===== src/rtl/mult_share_arb_if.sv =====
// Operand, shared-multiplier and result signals of the mult_share_arb block.
// master: the arbiter side; slave: the requesters, multiplier and consumer side.
interface mult_share_arb_if #(
  parameter int M    = 4,
  parameter int N    = 4,
  parameter int NREQ = 2
);
  localparam int IDW = $clog2(NREQ);

  logic [NREQ-1:0]   req_valid;
  logic [NREQ-1:0]   req_ready;
  logic [NREQ*M-1:0] req_a;
  logic [NREQ*N-1:0] req_b;
  logic [M-1:0]      mul_a;
  logic [N-1:0]      mul_b;
  logic [M+N-1:0]    mul_p;
  logic              rsp_valid;
  logic              rsp_ready;
  logic [M+N-1:0]    rsp_product;
  logic [IDW-1:0]    rsp_id;
  logic              busy;

  modport master (
    input  req_valid, req_a, req_b, mul_p, rsp_ready,
    output req_ready, mul_a, mul_b, rsp_valid, rsp_product, rsp_id, busy
  );

  modport slave (
    output req_valid, req_a, req_b, mul_p, rsp_ready,
    input  req_ready, mul_a, mul_b, rsp_valid, rsp_product, rsp_id, busy
  );
endinterface


===== src/rtl/mult_share_arb.sv =====
// Round-robin share of one combinational multiplier; accept->rsp_valid visible after 2 edges.
// Backpressure: response held until rsp_ready; no request is accepted until it is taken.
module mult_share_arb #(
  parameter int M    = 4,
  parameter int N    = 4,
  parameter int NREQ = 2
) (
  input logic              clk,
  input logic              rst_n,
  mult_share_arb_if.master bus
);
  localparam int IDW = $clog2(NREQ);
  localparam logic [IDW-1:0] LAST_ID = IDW'(NREQ - 1);
  localparam logic [IDW:0]   NREQ_W  = (IDW + 1)'(NREQ);

  typedef enum logic [1:0] {IDLE, CALC, RESP} state_t;

  state_t            state, state_nxt;
  logic [IDW-1:0]    rr_ptr, gnt_id, gnt_off, id_q;
  logic              gnt_vld, accept, rsp_take;
  logic [2*NREQ-1:0] vld_dbl;
  logic [NREQ-1:0]   vld_rot, req_ready_c;
  logic [IDW:0]      gnt_sum;
  logic [M-1:0]      a_sel, mul_a_q;
  logic [N-1:0]      b_sel, mul_b_q;
  logic [M+N-1:0]    prod_q;
  logic              rsp_vld_q;

  // Rotate the valids so bit 0 is the requester at rr_ptr; first set bit wins.
  assign vld_dbl = {bus.req_valid, bus.req_valid};
  assign vld_rot = vld_dbl[rr_ptr +: NREQ];

  always_comb begin
    gnt_vld = 1'b0;
    gnt_off = '0;
    for (int i = NREQ - 1; i >= 0; i--) begin
      if (vld_rot[i]) begin
        gnt_vld = 1'b1;
        gnt_off = IDW'(i);
      end
    end
  end

  assign gnt_sum = {1'b0, rr_ptr} + {1'b0, gnt_off};
  assign gnt_id  = (gnt_sum >= NREQ_W) ? IDW'(gnt_sum - NREQ_W) : gnt_sum[IDW-1:0];

  always_comb begin
    a_sel = '0;
    b_sel = '0;
    for (int i = 0; i < NREQ; i++) begin
      if (gnt_id == IDW'(i)) begin
        a_sel = bus.req_a[i*M +: M];
        b_sel = bus.req_b[i*N +: N];
      end
    end
  end

  always_ff @(posedge clk) begin
    if (!rst_n) state <= IDLE;
    else        state <= state_nxt;
  end

  assign rsp_take = rsp_vld_q & bus.rsp_ready;

  always_comb begin
    state_nxt   = state;
    req_ready_c = '0;
    accept      = 1'b0;
    case (state)
      IDLE: begin
        if (gnt_vld && rst_n) begin
          req_ready_c = NREQ'(1) << gnt_id;
          accept      = 1'b1;
          state_nxt   = CALC;
        end
      end
      CALC:    state_nxt = RESP;
      RESP:    if (rsp_take) state_nxt = IDLE;
      default: state_nxt = IDLE;
    endcase
  end

  always_ff @(posedge clk) begin
    if (!rst_n) begin
      rr_ptr    <= '0;
      mul_a_q   <= '0;
      mul_b_q   <= '0;
      prod_q    <= '0;
      id_q      <= '0;
      rsp_vld_q <= 1'b0;
    end else begin
      if (accept) begin
        mul_a_q <= a_sel;
        mul_b_q <= b_sel;
        id_q    <= gnt_id;
        rr_ptr  <= (gnt_id == LAST_ID) ? '0 : gnt_id + 1'b1;
      end
      if (state == CALC) begin
        prod_q    <= bus.mul_p;
        rsp_vld_q <= 1'b1;
      end else if (rsp_take) begin
        rsp_vld_q <= 1'b0;
      end
    end
  end

  assign bus.req_ready   = req_ready_c;
  assign bus.mul_a       = mul_a_q;
  assign bus.mul_b       = mul_b_q;
  assign bus.rsp_valid   = rsp_vld_q;
  assign bus.rsp_product = prod_q;
  assign bus.rsp_id      = id_q;
  assign bus.busy        = (state != IDLE);
endmodule


===== src/flat_wrapper.sv =====
// flat-port wrapper written by rule: the top's interface ports become plain ports
module mult_share_arb_flat 
#(
  parameter int M    = 4,
  parameter int N    = 4,
  parameter int NREQ = 2
)
  (clk, rst_n, bus_req_valid, bus_req_a, bus_req_b, bus_mul_p, bus_rsp_ready, bus_req_ready, bus_mul_a, bus_mul_b, bus_rsp_valid, bus_rsp_product, bus_rsp_id, bus_busy);
  mult_share_arb_if #(.M(M), .N(N), .NREQ(NREQ)) bus_i ();
  input logic clk;
  input logic rst_n;
  input wire logic [$bits(bus_i.req_valid)-1:0] bus_req_valid;
  input wire logic [$bits(bus_i.req_a)-1:0] bus_req_a;
  input wire logic [$bits(bus_i.req_b)-1:0] bus_req_b;
  input wire logic [$bits(bus_i.mul_p)-1:0] bus_mul_p;
  input wire logic [$bits(bus_i.rsp_ready)-1:0] bus_rsp_ready;
  output wire logic [$bits(bus_i.req_ready)-1:0] bus_req_ready;
  output wire logic [$bits(bus_i.mul_a)-1:0] bus_mul_a;
  output wire logic [$bits(bus_i.mul_b)-1:0] bus_mul_b;
  output wire logic [$bits(bus_i.rsp_valid)-1:0] bus_rsp_valid;
  output wire logic [$bits(bus_i.rsp_product)-1:0] bus_rsp_product;
  output wire logic [$bits(bus_i.rsp_id)-1:0] bus_rsp_id;
  output wire logic [$bits(bus_i.busy)-1:0] bus_busy;
  assign bus_i.req_valid = bus_req_valid;
  assign bus_i.req_a = bus_req_a;
  assign bus_i.req_b = bus_req_b;
  assign bus_i.mul_p = bus_mul_p;
  assign bus_i.rsp_ready = bus_rsp_ready;
  assign bus_req_ready = bus_i.req_ready;
  assign bus_mul_a = bus_i.mul_a;
  assign bus_mul_b = bus_i.mul_b;
  assign bus_rsp_valid = bus_i.rsp_valid;
  assign bus_rsp_product = bus_i.rsp_product;
  assign bus_rsp_id = bus_i.rsp_id;
  assign bus_busy = bus_i.busy;
  mult_share_arb #(.M(M), .N(N), .NREQ(NREQ)) u_core (.clk(clk), .rst_n(rst_n), .bus(bus_i));
endmodule

===== config.mk =====
export PLATFORM = ihp-sg13g2
export DESIGN_NAME = mult_share_arb_flat
export DESIGN_NICKNAME = d
export VERILOG_FILES = /design/src/rtl/mult_share_arb_if.sv /design/src/rtl/mult_share_arb.sv /design/src/flat_wrapper.sv
export SDC_FILE = /design/constraint.sdc
export NUM_CORES = 1
export LEC_CHECK = 0
export BUFFER_PORTS_ARGS = -buffer_cell sg13g2_buf_2
export CORE_MARGIN = 22
export CORE_UTILIZATION = 30
export CTS_BUF_LIST = sg13g2_buf_2 sg13g2_buf_4 sg13g2_buf_8
export CTS_CLUSTER_DIAMETER = 120
export DETAILED_ROUTE_END_ITERATION = 10
export GPL_ROUTABILITY_DRIVEN = 0
export PLACE_DENSITY_LB_ADDON = 0.25
export SLEW_MARGIN = 25
export SYNTH_ARGS = -nofsm -noshare
export SYNTH_HDL_FRONTEND = slang
export SYNTH_SLANG_ARGS = --single-unit

===== constraint.sdc =====
create_clock -name clk -period 0.8 [get_ports clk]
set_clock_uncertainty 0.15 [all_clocks]
set_input_delay 0.04 -clock clk [delete_from_list [all_inputs] [get_ports clk]]
set_output_delay 0.04 -clock clk [all_outputs]
set_load 0.05 [all_outputs]

===== ihp-sg13g2_excerpts/config.mk =====
# Some lines of ihp-sg13g2/config.mk
# The design's config.mk overrides what is set with ?=.
export DONT_USE_CELLS += \
sg13g2_lgcp_1 \
sg13g2_sighold \
sg13g2_slgcp_1 \
sg13g2_dfrbp_2
export IO_PLACER_V ?= Metal2
export IO_PLACER_H ?= Metal3
export MIN_ROUTING_LAYER    ?= Metal2
export MAX_ROUTING_LAYER    ?= Metal5

===== ihp-sg13g2_excerpts/tech.lef =====
# Some lines of ihp-sg13g2/lef/sg13g2_tech.lef
LAYER Metal1
  TYPE ROUTING ;
  DIRECTION HORIZONTAL ;
  PITCH 0.42 ;
  WIDTH 0.16 ;
END Metal1
LAYER Metal2
  TYPE ROUTING ;
  DIRECTION VERTICAL ;
  PITCH 0.48 ;
  WIDTH 0.20 ;
END Metal2
LAYER Metal3
  TYPE ROUTING ;
  DIRECTION HORIZONTAL ;
  PITCH 0.42 ;
  WIDTH 0.20 ;
END Metal3
LAYER Metal4
  TYPE ROUTING ;
  DIRECTION VERTICAL ;
  PITCH 0.48 ;
  WIDTH 0.20 ;
END Metal4
LAYER Metal5
  TYPE ROUTING ;
  DIRECTION HORIZONTAL ;
  PITCH 0.42 ;
  WIDTH 0.20 ;
END Metal5
# Some lines of ihp-sg13g2/lef/sg13g2_stdcell.lef
SITE CoreSite
  CLASS CORE ;
  SIZE 0.48 BY 3.78 ;
END CoreSite

===== ihp-sg13g2_excerpts/setRC.tcl =====
# Some lines of ihp-sg13g2/setRC.tcl
# kohm/um and pF/um, for estimates until the routed wires are extracted.
set_layer_rc -layer Metal2 -resistance 2.53519E-03 -capacitance 1.69121E-04
set_layer_rc -layer Metal3 -resistance 1.54329E-03 -capacitance 1.82832E-04
set_layer_rc -layer Metal4 -resistance 6.31424E-04 -capacitance 1.66454E-04
set_layer_rc -layer Metal5 -resistance 6.84051E-04 -capacitance 8.57431E-05
set_wire_rc -signal -resistance 2.07259E-03 -capacitance 1.73072E-04
set_wire_rc -clock -resistance 2.48603E-03 -capacitance 1.44812E-04

===== ihp-sg13g2_excerpts/cells.lib =====
/* An excerpt, not the whole library; the values are those that the flow read. It holds, for a
   selection of cell families, the type with the most total area after synthesis of the first run.
   Some cells of the worst setup path after layout of the first run are included. Delay tables are
   given for some arcs of that path. The other tables are samples, cut to their first index points.
   Other cells, attributes and tables are omitted. */
/* ihp-sg13g2/lib/sg13g2_stdcell_typ_1p20V_25C.lib */
library (sg13g2_stdcell_typ_1p20V_25C) {
  delay_model : table_lookup;
  capacitive_load_unit (1,pf);
  leakage_power_unit : "1pW";
  time_unit : "1ns";
  voltage_unit : "1V";
  nom_temperature : 25;
  nom_voltage : 1.2;
  operating_conditions (sg13g2_stdcell_typ_1p20V_25C) {
    process : 1;
    temperature : 25;
    voltage : 1.2;
  }
  lu_table_template (TIMING_DELAY_7x7ds1) {
    variable_1 : input_net_transition;
    variable_2 : total_output_net_capacitance;
  }
  power_lut_template (passive_POWER_7x1ds1) {
    variable_1 : input_transition_time;
  }
  cell (sg13g2_a21oi_1) {
    area : 9.072;
    cell_leakage_power : 114.477;
    pin (Y) {
      direction : "output";
      function : "!((A1*A2)+B1)";
    }
    pin (A1) {
      direction : "input";
      capacitance : 0.00301392;
    }
    pin (A2) {
      direction : "input";
      capacitance : 0.00304949;
    }
    pin (B1) {
      direction : "input";
      capacitance : 0.00287829;
    }
  }
  cell (sg13g2_and2_1) {
    area : 9.072;
    cell_leakage_power : 137.61;
    pin (X) {
      direction : "output";
      function : "(A*B)";
    }
    pin (A) {
      direction : "input";
      capacitance : 0.00254256;
    }
    pin (B) {
      direction : "input";
      capacitance : 0.00253612;
    }
  }
  cell (sg13g2_buf_8) {
    area : 23.5872;
    pin (X) {
      direction : "output";
      function : "A";
      timing () {
        related_pin : "A";
        timing_sense : positive_unate;
        timing_type : combinational;
        cell_rise (TIMING_DELAY_7x7ds1) {
          index_1 ("0.0186, 0.0966, 0.174, 0.3294, 0.6408, 1.263, 2.5074");
          index_2 ("0.001, 0.1872, 0.312, 0.5184, 0.864, 1.44, 2.4");
          values ( \
            "0.0558704, 0.128711, 0.172578, 0.244419, 0.365035, 0.565099, 0.898737", \
            "0.0936785, 0.167695, 0.211413, 0.283443, 0.403843, 0.604508, 0.938082", \
            "0.118276, 0.194256, 0.23788, 0.309986, 0.430223, 0.630608, 0.964049", \
            "0.153844, 0.234287, 0.277558, 0.348997, 0.468887, 0.668695, 1.00243", \
            "0.202884, 0.292883, 0.335451, 0.406911, 0.526009, 0.725633, 1.05896", \
            "0.269509, 0.377137, 0.419155, 0.489546, 0.608051, 0.806617, 1.13888", \
            "0.359444, 0.487487, 0.536873, 0.606497, 0.725066, 0.923544, 1.25452" \
          );
        }
      }
    }
    pin (A) {
      direction : "input";
      capacitance : 0.00856578;
    }
  }
  cell (sg13g2_dfrbpq_1) {
    area : 48.9888;
    cell_leakage_power : 510.516;
    pin (Q) {
      direction : "output";
      function : "IQ";
    }
    pin (CLK) {
      direction : "input";
      capacitance : 0.00276968;
      internal_power () {
        rise_power (passive_POWER_7x1ds1) {
          index_1 ("0.0186, 0.0966");
          values ( \
            "0.0110468, 0.0106605" \
          );
        }
      }
    }
    pin (D) {
      direction : "input";
      capacitance : 0.00141962;
    }
    pin (RESET_B) {
      direction : "input";
      capacitance : 0.00508666;
    }
    ff (IQ,IQN) {
      clear : "RESET_B'";
      clocked_on : "CLK";
      next_state : "D";
    }
  }
  cell (sg13g2_dfrbpq_2) {
    area : 50.8032;
    pin (Q) {
      direction : "output";
      function : "IQ";
      timing () {
        related_pin : "CLK";
        timing_sense : non_unate;
        timing_type : rising_edge;
        cell_fall (TIMING_DELAY_7x7ds1) {
          index_1 ("0.0186, 0.0966, 0.174, 0.3294, 0.6408, 1.263, 2.5074");
          index_2 ("0.001, 0.0468, 0.078, 0.1296, 0.216, 0.36, 0.6");
          values ( \
            "0.166796, 0.229169, 0.264228, 0.321604, 0.417295, 0.576601, 0.841756", \
            "0.204373, 0.266674, 0.301771, 0.359087, 0.454836, 0.614001, 0.879566", \
            "0.229688, 0.291984, 0.327085, 0.384473, 0.480137, 0.639458, 0.904642", \
            "0.266348, 0.328652, 0.363775, 0.42114, 0.516847, 0.676008, 0.941281", \
            "0.317347, 0.379652, 0.414753, 0.472102, 0.567793, 0.727, 0.992259", \
            "0.386113, 0.448498, 0.483598, 0.540978, 0.636648, 0.795895, 1.06114", \
            "0.47277, 0.535037, 0.570129, 0.627507, 0.723248, 0.882508, 1.14765" \
          );
        }
      }
    }
    pin (CLK) {
      direction : "input";
      capacitance : 0.00277906;
    }
    pin (D) {
      direction : "input";
      capacitance : 0.00142328;
    }
    pin (RESET_B) {
      direction : "input";
      capacitance : 0.00513072;
    }
    ff (IQ,IQN) {
      clear : "RESET_B'";
      clocked_on : "CLK";
      next_state : "D";
    }
  }
  cell (sg13g2_mux2_1) {
    area : 18.144;
    cell_leakage_power : 246.339;
    pin (X) {
      direction : "output";
      function : "(!S*A0)+(S*A1)";
    }
    pin (A0) {
      direction : "input";
      capacitance : 0.00278055;
    }
    pin (A1) {
      direction : "input";
      capacitance : 0.00288461;
    }
    pin (S) {
      direction : "input";
      capacitance : 0.00505031;
    }
  }
  cell (sg13g2_nand3_1) {
    area : 9.072;
    pin (Y) {
      direction : "output";
      function : "!(A*B*C)";
      timing () {
        related_pin : "A";
        timing_sense : negative_unate;
        timing_type : combinational;
        cell_fall (TIMING_DELAY_7x7ds1) {
          index_1 ("0.0186, 0.0966, 0.174, 0.3294, 0.6408, 1.263, 2.5074");
          index_2 ("0.001, 0.0234, 0.039, 0.0648, 0.108, 0.18, 0.3");
          values ( \
            "0.0439296, 0.180243, 0.273306, 0.426913, 0.684112, 1.11264, 1.82685", \
            "0.0694206, 0.217081, 0.310674, 0.464647, 0.722055, 1.15111, 1.86538", \
            "0.0856332, 0.252329, 0.347774, 0.502035, 0.759518, 1.18809, 1.90242", \
            "0.108146, 0.311207, 0.416124, 0.575859, 0.834069, 1.2623, 1.97746", \
            "0.140848, 0.401689, 0.527262, 0.708536, 0.98259, 1.41476, 2.12781", \
            "0.187646, 0.531913, 0.692326, 0.915855, 1.23504, 1.70455, 2.43509", \
            "0.254861, 0.712685, 0.926169, 1.21319, 1.61689, 2.17871, 2.99382" \
          );
        }
      }
    }
    pin (A) {
      direction : "input";
      capacitance : 0.00287977;
    }
    pin (B) {
      direction : "input";
      capacitance : 0.00300949;
    }
    pin (C) {
      direction : "input";
      capacitance : 0.00297917;
    }
  }
  cell (sg13g2_o21ai_1) {
    area : 9.072;
    cell_leakage_power : 126.64;
    pin (Y) {
      direction : "output";
      function : "!((A1+A2)*B1)";
    }
    pin (A1) {
      direction : "input";
      capacitance : 0.00337155;
    }
    pin (A2) {
      direction : "input";
      capacitance : 0.0033406;
    }
    pin (B1) {
      direction : "input";
      capacitance : 0.00320963;
    }
  }
}

### Cells and area after synthesis of the first run, for the excerpt's cell types

Cells by type
* dfrbpq_1: number 21, area 1028.8 um2
* a21oi_1: number 18, area 163.3 um2
* mux2_1: number 8, area 145.2 um2
* o21ai_1: number 11, area 99.8 um2
* and2_1: number 8, area 72.6 um2
* buf_8: number 1, area 23.6 um2
* nand3_1: number 1, area 9.1 um2
* types not in the excerpt (14): number 31, area 288.5 um2
* total: number 99, area 1830.7 um2

### Slew, load and delay along the final worst setup path of the first run

With extracted wires. A load is pins plus wire; the timer also models wire resistance, so a delay can differ from the table's value at that load.

* path kind: flip-flop to output port
* launch clock arrival: 0.1890 ns

Arcs
* dfrbpq_2: arc CLK->Q, transitions rise->fall, wire delay to the input 0.0000 ns, slew at the input 0.0448 ns, fanout 2, output load 0.0106 pF, arc delay 0.1925 ns
* nor2_2: arc A->Y, transitions fall->rise, wire delay to the input 0.0001 ns, slew at the input 0.0299 ns, fanout 2, output load 0.0081 pF, arc delay 0.0642 ns
* nand3_1: arc A->Y, transitions rise->fall, wire delay to the input 0.0001 ns, slew at the input 0.0519 ns, fanout 1, output load 0.0045 pF, arc delay 0.0769 ns
* buf_4: arc A->X, transitions fall->fall, wire delay to the input 0.0000 ns, slew at the input 0.0650 ns, fanout 3, output load 0.0256 pF, arc delay 0.1016 ns
* buf_8: arc A->X, transitions fall->fall, wire delay to the input 0.0006 ns, slew at the input 0.0344 ns, fanout 2, output load 0.0139 pF, arc delay 0.0751 ns
* nor2_2: arc B->Y, transitions fall->rise, wire delay to the input 0.0002 ns, slew at the input 0.0213 ns, fanout 2, output load 0.0140 pF, arc delay 0.0717 ns
* buf_8: arc A->X, transitions rise->rise, wire delay to the input 0.0001 ns, slew at the input 0.0736 ns, fanout 1, output load 0.0524 pF, arc delay 0.1025 ns

* data arrival time: 0.8755 ns
* data required time: 0.6100 ns
* setup slack: -0.2655 ns

==> impl_metrics.tcl, run 1 <==
set metrics [dict create \
    slowest_delay_ns 0.19 \
    grt_setup_unrepaired "true" \
    fin_nets 247 \
    relSlewSlack 0.9377 \
    drc 0 \
    yosys.area.top_type "dfrbpq_1" \
    total_power_uw 2735 \
    synthSimpleGateAreaFrac 0.1348 \
    die_area_um2 14910 \
    synthXorXnorAreaFrac 0 \
    gr-total-overflow 0 \
    firstDrtPassIters 4 \
    start_util 0.3114 \
    layout_min_cycle_time_ns 1.065 \
    syn_inst 99 \
    whs_ns 0.07483 \
    tightest_slew_ns 0.1562 \
    core_um2 5879 \
    clock_latency_ns 0.19 \
    vias 1005 \
    maxSlewViolCount 0 \
    area_growth_pct 74.33 \
    cts.sink_count 21 \
    syn_area_um2 1831 \
    die_w_um 122.1 \
    synthTopCellsByArea "dfrbpq_1 (56%), a21oi_1 (8.9%), mux2_1 (7.9%)" \
    crit_arrival_ns 0.88 \
    die_h_um 122.1 \
    fmax_mhz 938.5 \
    io_pins 50 \
    place_ws_ns -0.2091 \
    crit_path_end_kind "output port" \
    period_share 1.332 \
    portBuffers 49 \
    ys.warnings.count 1 \
    fin_cells 219 \
    violations "negative setup slack" \
    synth_area_per_cell_um2 18.49 \
    cts_tree "done" \
    p_per_area_nw_per_um2 857.0 \
    worst-setup-path-type "register to output port" \
    cp_slowest_cell "dfrbpq_2" \
    p_leak_uw 0.1920 \
    synth_mux_area_frac 0.07929 \
    grt_pass1_vias 1079 \
    path_clk_slew_ns 0.04 \
    hold_path_class "primary input to register" \
    cts_root_buffer "buf_4" \
    cts_buffers 5 \
    wl_per_cell_um 21.48 \
    grt_first_pass_wirelength_um 6926 \
    cap_violations 0 \
    synth_most_common_cell "dfrbpq_1" \
    synth_compound_area_frac 0.1586 \
    drv_fanout 0 \
    synth_flop_cell "dfrbpq_1" \
    setup_viol 24 \
    synth_top_area_share 0.5619 \
    fp-row-count 20 \
    track_usage 0.04459 \
    antenna_found_initial 0 \
    ir_worst_vdd_v 0.004443 \
    synth.distinct_cells 21 \
    cts_buffer_depth 2 \
    hpwl_um 3523 \
    path_buf_inv 3 \
    htreeDepth 2 \
    synth_comb_area_leader "compound AO/OA/AOI/OAI gates" \
    fin_ws_ns -0.2655 \
    num_antenna_cells 0 \
    ys_ff_latch 21 \
    drt-initial-drc-count 25 \
    synth_commonest_cells "dfrbpq_1 (21), a21oi_1 (18), o21ai_1 (11)" \
    crit_chain "nor2_2 > nand3_1 > buf_4 > buf_8 > nor2_2 > buf_8" \
    routed_wl_um 4705 \
    drive_above_1_share 0.3470 \
    crit_path_start_kind "register" \
    crit_fanout 3 \
    critical-path-top-delay-family "buffers and inverters" \
    viasPerCell 4.589 \
    tap_cells 0 \
    placed_cells 178 \
    yosysSeqAreaShare 0.5619 \
    grt_max_degree 9 \
    status "finished with violations" \
    fill_cells 349 \
    worstPathRequired_ns 0.61 \
    hold_viol_final 0 \
    final_util 0.5429 \
    ant_nets 0 \
]
metal layers:
layer | share of wire | GRT usage | routed length, um | vias up
Metal3 | 0.46 | 0.07595 | 2149 | 8
Metal4 | 0.0028 | 0 | 13 | 0
Metal2 | 0.54 | 0.1060 | 2542 | 429
Metal1 | - | - | - | 568
Metal5 | 0 | 0 | 0 | -
sequential cells by signal, summed over array words and instances, names as in the netlist:
register / flops
u_core.bus.mul_b: 4
u_core.bus.rsp_valid: 1
u_core.state: 2
u_core.bus.rsp_product: 8
u_core.bus.mul_a: 4
u_core.rr_ptr: 1
u_core.bus.rsp_id: 1
worst reg2reg max path: cells and delay by family (launching register included):
kind            cells  stage delay (ns)
compound gates      2             0.13
buf+inv             4             0.31
simple gates        2             0.14
flops               1             0.19
worst paths after layout:
kind / startpoint / to / slack [ns] / cells past startpoint
worst min register to register: u_core.bus.rsp_valid / u_core.bus.rsp_valid / 0.17 / 2
worst max register to register: u_core.state[1] / u_core.bus.mul_b[2] / -0.25 / 8
worst min-delay path: rst_n / u_core.bus.mul_a[0] / 0.07 / 5
worst max-delay path: u_core.state[1] / bus_req_ready[1] / -0.27 / 6
final cells by class:
type	instances	area, um^2	share of cell area
Clock inverter	3	16.33	0.005117
Sequential cell	21	1034	0.3240
Tie cell	21	152.4	0.04775
Timing Repair Buffer	98	1203	0.3769
Multi-Input combinational cell	67	687.7	0.2155
Inverter	4	25.40	0.007959
Clock buffer	5	72.58	0.02274
through the flow:
stage / setup TNS, ns / instance area, um^2
after floorplan: -1.805 / 1978
after global placement: -3.503 / 2518
after detailed placement: -3.943 / 2518
after CTS: -5.297 / 3173
after global routing: -6.391 / 3192
final: -4.948 / 3192
cell families after synthesis:
group | Yosys count
flip-flops | 21
AND/OR/NAND/NOR | 28
other | 1
multiplexers | 8
buffers and inverters | 10
AO/OA/AOI/OAI | 31
what timing repair did:
action | in CTS | in global routing
gates resized for setup | 14 | 2
gates cloned | 0 | 0
setup buffers | 7 | 1
hold buffers | 26 | 0
endpoints found under the hold margin | 19 | 0
pin swaps | 5 | 4
setup endpoints to repair | 23 | 24
placed cells by master, fill, tap and decap left out:
cell and count:
buf_2 48, dlygate4sd3_1 26, tiehi 21, dfrbpq_1 18, a21oi_1 17, buf_1 12
o21ai_1 11, buf_8 9, mux2_1 8, and2_1 8, nand2_1 8, buf_4 8
inv_1 5, nor2_2 3, nor2b_1 3, dfrbpq_2 3, inv_2 2, a21oi_2 2
nor2_1 2, or2_1 1, nand3_1 1, nand2b_2 1, a21o_1 1, nand2b_1 1
report_power, final:
part | total [uW] | switching (uW) | internal (uW)
Sequential | 1570 | 31.3 | 1540
Combinational | 683 | 340 | 343
Clock | 483 | 242 | 242
(Power assumes the default switching activity.)
==> run 2: changes to the inputs <==
--- a/config.mk
+++ b/config.mk
@@ -7,7 +7,7 @@
 export LEC_CHECK = 0
 export BUFFER_PORTS_ARGS = -buffer_cell sg13g2_buf_2
 export CORE_MARGIN = 22
-export CORE_UTILIZATION = 30
+export CORE_UTILIZATION = 44
 export CTS_BUF_LIST = sg13g2_buf_2 sg13g2_buf_4 sg13g2_buf_8
 export CTS_CLUSTER_DIAMETER = 120
 export DETAILED_ROUTE_END_ITERATION = 10
==> run 2 against run 1 <==
The flow still finishes with violations (negative setup slack). Cell count did not move. Non-clock buffer count is the same. Critical path depth did not move. Global-route usage grew 1.7 points. Clock power shrank 24%. Power shrank 4.0%. Critical path type is now register to register. Critical endpoint is now u_core.bus.mul_a[1]. Largest cell class unchanged. Largest power group unchanged. Highest routed layer unchanged.
==> impl_metrics.tcl, run 2 (synthesized netlist as in run 1, its figures left out) <==
set metrics [dict create \
    status "finished with violations" \
    violations "negative setup slack" \
    grt_max_degree 9 \
    p_per_area_nw_per_um2 830.2 \
    period_share 1.372 \
    fin_nets 247 \
    fin_ws_ns -0.2974 \
    gr-total-overflow 0 \
    num_antenna_cells 0 \
    register_area_um2 1034 \
    cts_buffers 5 \
    p_leak_uw 0.07833 \
    hold_path_class "primary input to register" \
    viasPerCell 4.904 \
    netSwitchingFraction 0.2366 \
    start_util 0.4706 \
    crit_path_start_kind "register" \
    crit_fanout 6 \
    die_w_um 108.5 \
    p_comb_frac 0.265 \
    fin_cells 219 \
    fill_cells 139 \
    cts_tree "done" \
    fp-row-count 16 \
    crit_arrival_ns 1.02 \
    die_h_um 108.5 \
    drive_above_1_share 0.3562 \
    finalSetupTns_ns -5.230 \
    metal2_length_um 3108 \
    final_common_cell "buf_2" \
    clock_latency_ns 0.20 \
    drv_fanout 0 \
    cts_root_buffer "buf_2" \
    grt_setup_unrepaired "true" \
    vias 1074 \
    largest_reg_flops 8 \
    relSlewSlack 0.9437 \
    multiInputGateArea_um2 702.2 \
    p_switching_uw 621.3 \
    drt-initial-drc-count 99 \
    crit_path_end_kind "register" \
    track_usage 0.06193 \
    ant_nets 0 \
    wl_per_cell_um 24.00 \
    cts_buffer_depth 2 \
    die_area_um2 11770 \
    wl_metal4_um 297 \
    grt_pass1_vias 1108 \
    cap_violations 0 \
    final_cell_mix "buf_2 (53), dlygate4sd3_1 (26), tiehi (21)" \
    worstPathRequired_ns 0.72 \
    core_um2 3890 \
    routed_wl_um 5255 \
    maxSlewViolCount 0 \
    tap_cells 0 \
    ir_worst_vdd_v 0.006054 \
    power_frac_clock 0.140 \
    antenna_found_initial 0 \
    hold_viol_final 0 \
    htreeDepth 2 \
    tightest_slew_ns 0.1413 \
    area_growth_pct 72.75 \
    portBuffers 49 \
    seqPwrFrac 0.596 \
    path_clk_slew_ns 0.07 \
    place_ws_ns -0.1979 \
    cts.sink_count 21 \
    internal_power_uw 2004 \
    wl_metal3_um 1849 \
    firstDrtPassIters 4 \
    drc 0 \
    hpwl_um 3515 \
    fmax_mhz 911.3 \
    placed_cells 178 \
    io_pins 50 \
    grt_first_pass_wirelength_um 7840 \
    worst-setup-path-type "register to register" \
    layout_min_cycle_time_ns 1.097 \
    setup_viol 24 \
]
[run 2: changes by cell type in the layout (fill, tap and decap cells not counted)]
cell	delta
a21oi_2	+2
buf_4	-5
nor2b_2	+1
buf_8	-1
a21oi_1	-2
buf_1	+1
nor2b_1	-1
buf_2	+5
[run 2: area by class of cell]
type	instances	share of cell area
flip-flops and latches	21	0.3270
clock inverters	3	0.005164
tie cells	21	0.04819
repair buffers	98	0.3752
multi-input cells	67	0.2220
inverters	4	0.008032
clock buffers	5	0.01434
[run 2: worst paths after layout]
path	startpoint	depth (start not counted)	endpoint	slack (ns)
hold / removal	bus_req_valid[1]	5	u_core.bus.mul_a[3]	0.08
setup / recovery	u_core.state[1]	6	u_core.bus.mul_a[1]	-0.30
hold reg to reg	u_core.bus.rsp_valid	2	u_core.bus.rsp_valid	0.18
setup reg to reg	u_core.state[1]	6	u_core.bus.mul_a[1]	-0.30
[run 2: per-stage QoR]
step	hold WS, ns	utilization	total power, uW	instance area, um^2
floorplan	-0.008931	-	1923	1978
global placement	0.05862	0.6497	2113	2527
detailed placement	0.06446	0.6497	2127	2527
CTS	0.05753	0.8022	2601	3121
global route	0.07455	0.8130	2716	3163
finish	0.07544	0.8130	2625	3163
[run 2: worst max-delay path, cell delays in order, from the launching register on]
cell and delay (ns):
dfrbpq_2 0.21, nor2_2 0.07, nand3_1 0.13, buf_4 0.12, buf_2 0.12, a21oi_1 0.10, a21oi_1 0.08
[run 2: routing by layer]
| layer | up-vias | share of wire | GRT usage |
|---|---|---|---|
| Metal1 | 564 | - | - |
| Metal2 | 473 | 0.59 | 0.1852 |
| Metal3 | 37 | 0.35 | 0.07729 |
| Metal4 | 0 | 0.057 | 0 |
| Metal5 | - | 0 | 0 |
[run 2: what timing repair did]
item                                    CTS  global route
gates resized for setup                  12             6
endpoints found under the setup margin   24            26
hold buffers                             26             0
setup buffers                             7             3
endpoints found under the hold margin    19             0
pin swaps                                 4             1
[run 2: power by group through the flow]
stage	logic [uW]	clock network (uW)	registers, uW
after floorplan	220	0	1700
after global placement	530	0	1580
after detailed placement	540	0	1590
after CTS	664	375	1560
after global routing	735	415	1570
final	695	367	1560
==> run 3: changes to the inputs <==
--- a/config.mk
+++ b/config.mk
@@ -10,9 +10,11 @@
 export CORE_UTILIZATION = 44
 export CTS_BUF_LIST = sg13g2_buf_2 sg13g2_buf_4 sg13g2_buf_8
 export CTS_CLUSTER_DIAMETER = 120
+export CTS_CLUSTER_SIZE = 7
 export DETAILED_ROUTE_END_ITERATION = 10
 export GPL_ROUTABILITY_DRIVEN = 0
 export PLACE_DENSITY_LB_ADDON = 0.25
+export RECOVER_POWER = 50
 export SLEW_MARGIN = 25
 export SYNTH_ARGS = -nofsm -noshare
 export SYNTH_HDL_FRONTEND = slang
==> run 3 against run 2 <==
The run still ends with negative setup slack unresolved. Power about the same. Flip-flop and latch count unchanged. Utilization about the same. Maximum frequency unchanged. Register-to-register slack about the same. Hold slack unchanged. Via count unchanged. Cell count unchanged. Sequential share of layout area about the same. Clock power about the same. Critical path depth unchanged. Routed wire length unchanged. Critical path type unchanged. Largest cell class unchanged. Largest power group unchanged.
==> impl_metrics.tcl, run 3 (synthesized netlist as in run 1, its figures left out) <==
set metrics [dict create \
    crit_path_end_kind "register" \
    hpwl_um 3515 \
    cap_violations 0 \
    r2r_setup_slack_ns -0.30 \
    portBuffers 49 \
    htreeDepth 2 \
    routed_wl_um 5255 \
    fin_ws_ns -0.2974 \
    area_growth_pct 72.65 \
    tightest_slew_ns 0.1413 \
    viasPerCell 4.904 \
    slowest_delay_ns 0.21 \
    min_to "u_core.bus.mul_a[3]" \
    ir_worst_vdd_v 0.006054 \
    gr-total-overflow 0 \
    period_share 1.372 \
    largest_reg_flops 8 \
    final_cell_mix "buf_2 (53), dlygate4sd3_1 (26), tiehi (21)" \
    num_antenna_cells 0 \
    io_pins 50 \
    die_h_um 108.5 \
    crit_path_start_kind "register" \
    register_area_um2 1032 \
    multiInputGateArea_um2 702.2 \
    cts.sink_count 21 \
    worst-setup-path-type "register to register" \
    ant_nets 0 \
    reg2reg_from "u_core.state[1]" \
    drt-initial-drc-count 99 \
    place_ws_ns -0.1979 \
    antenna_found_initial 0 \
    grt_first_pass_wirelength_um 7840 \
    start_util 0.4706 \
    drv_fanout 0 \
    firstDrtPassIters 4 \
    final_common_cell "buf_2" \
    layout_min_cycle_time_ns 1.097 \
    total_power_uw 2624 \
    drc 0 \
    p_leak_uw 0.07826 \
    fill_cells 140 \
    die_area_um2 11770 \
    worstHoldStart "bus_req_valid[1]" \
    core_um2 3890 \
    whs_path_depth 5 \
    p_per_area_nw_per_um2 830.3 \
    hold_path_class "primary input to register" \
    wl_per_cell_um 24.00 \
    worstPathRequired_ns 0.72 \
    path_clk_slew_ns 0.07 \
    clock_latency_ns 0.20 \
    fin_nets 247 \
    crit_chain "nor2_2 > nand3_1 > buf_4 > buf_2 > a21oi_1 > a21oi_1" \
    crit_path_frequent_cell "a21oi_1" \
    relSlewSlack 0.9437 \
    r2r_end "u_core.bus.mul_a[1]" \
    hold_viol_final 0 \
    grt_max_degree 9 \
    crit_arrival_ns 1.02 \
    path_buf_inv 2 \
    grt_pass1_vias 1108 \
    cts_buffers 5 \
    tap_cells 0 \
    status "finished with violations" \
    vias 1074 \
    reg2reg_depth 6 \
    grt_setup_unrepaired "true" \
    cts_root_buffer "buf_2" \
    cts_tree "done" \
    die_w_um 108.5 \
    cp_slowest_cell "dfrbpq_2" \
    maxSlewViolCount 0 \
    violations "negative setup slack" \
    critical-path-top-delay-family "buffers and inverters" \
    drive_above_1_share 0.3516 \
    cts_buffer_depth 2 \
    fp-row-count 16 \
    fmax_mhz 911.3 \
    finalSetupTns_ns -5.231 \
    track_usage 0.06193 \
    setup_viol 24 \
    crit_fanout 6 \
    final_util 0.8125 \
]
-- run 3: changes by cell type in the layout (fill, tap and decap cells not counted) --
cell | before | now
dfrbpq_1 | 18 | 19
dfrbpq_2 | 3 | 2
-- run 3: final cells by class --
class | instances | share of cell area
clock buffers | 5 | 0.01435
repair buffers | 98 | 0.3754
inverters | 4 | 0.008037
clock inverters | 3 | 0.005166
multi-input cells | 67 | 0.2222
flip-flops and latches | 21 | 0.3266
tie cells | 21 | 0.04822
-- run 3: worst max path at each step --
stage                          from                         to  slack [ns]  cells after the start
detailed placement  u_core.state[0]  u_core.bus.rsp_product[3]       -0.20                      4
global route        u_core.state[1]           bus_req_ready[0]       -0.36                      5
finish              u_core.state[1]        u_core.bus.mul_a[1]       -0.30                      6
global placement    u_core.state[0]  u_core.bus.rsp_product[0]       -0.17                      4
CTS                 u_core.state[1]           bus_req_ready[0]       -0.29                      5
floorplan           u_core.state[0]              u_core.rr_ptr       -0.19                      5
-- run 3: metrics by stage --
step	cell area [um^2]	hold WS [ns]	std cells
2_1_floorplan	1978	-0.008931	119
3_3_place_gp	2527	0.05862	178
3_5_place_dp	2527	0.06446	178
4_1_cts	3121	0.05753	217
5_1_grt	3161	0.07455	219
6_report	3161	0.07544	219
-- run 3: metal layers --
layer / global-route usage / routed length [um]
Metal2: 0.1852 / 3108
Metal3: 0.07729 / 1849
Metal5: 0 / 0
Metal4: 0 / 297
-- run 3: worst min-delay path, cell delays in order --
cell	delay, ns
buf_2	0.06
nor2b_1	0.09
a21o_1	0.11
nand2_1	0.05
a21oi_1	0.05
-- run 3: where the power goes --
part	internal, uW	switching, uW	total [uW]
sequential	1530	34.9	1560
clock	136	230	367
combinational	339	356	695
-- run 3: what timing repair did --
item | 4_1_cts | 5_1_grt
endpoints found under the hold margin | 19 | 0
endpoints found under the setup margin | 24 | 26
setup buffers | 7 | 3
gates resized for setup | 12 | 6
pin swaps | 4 | 1
hold buffers | 26 | 0
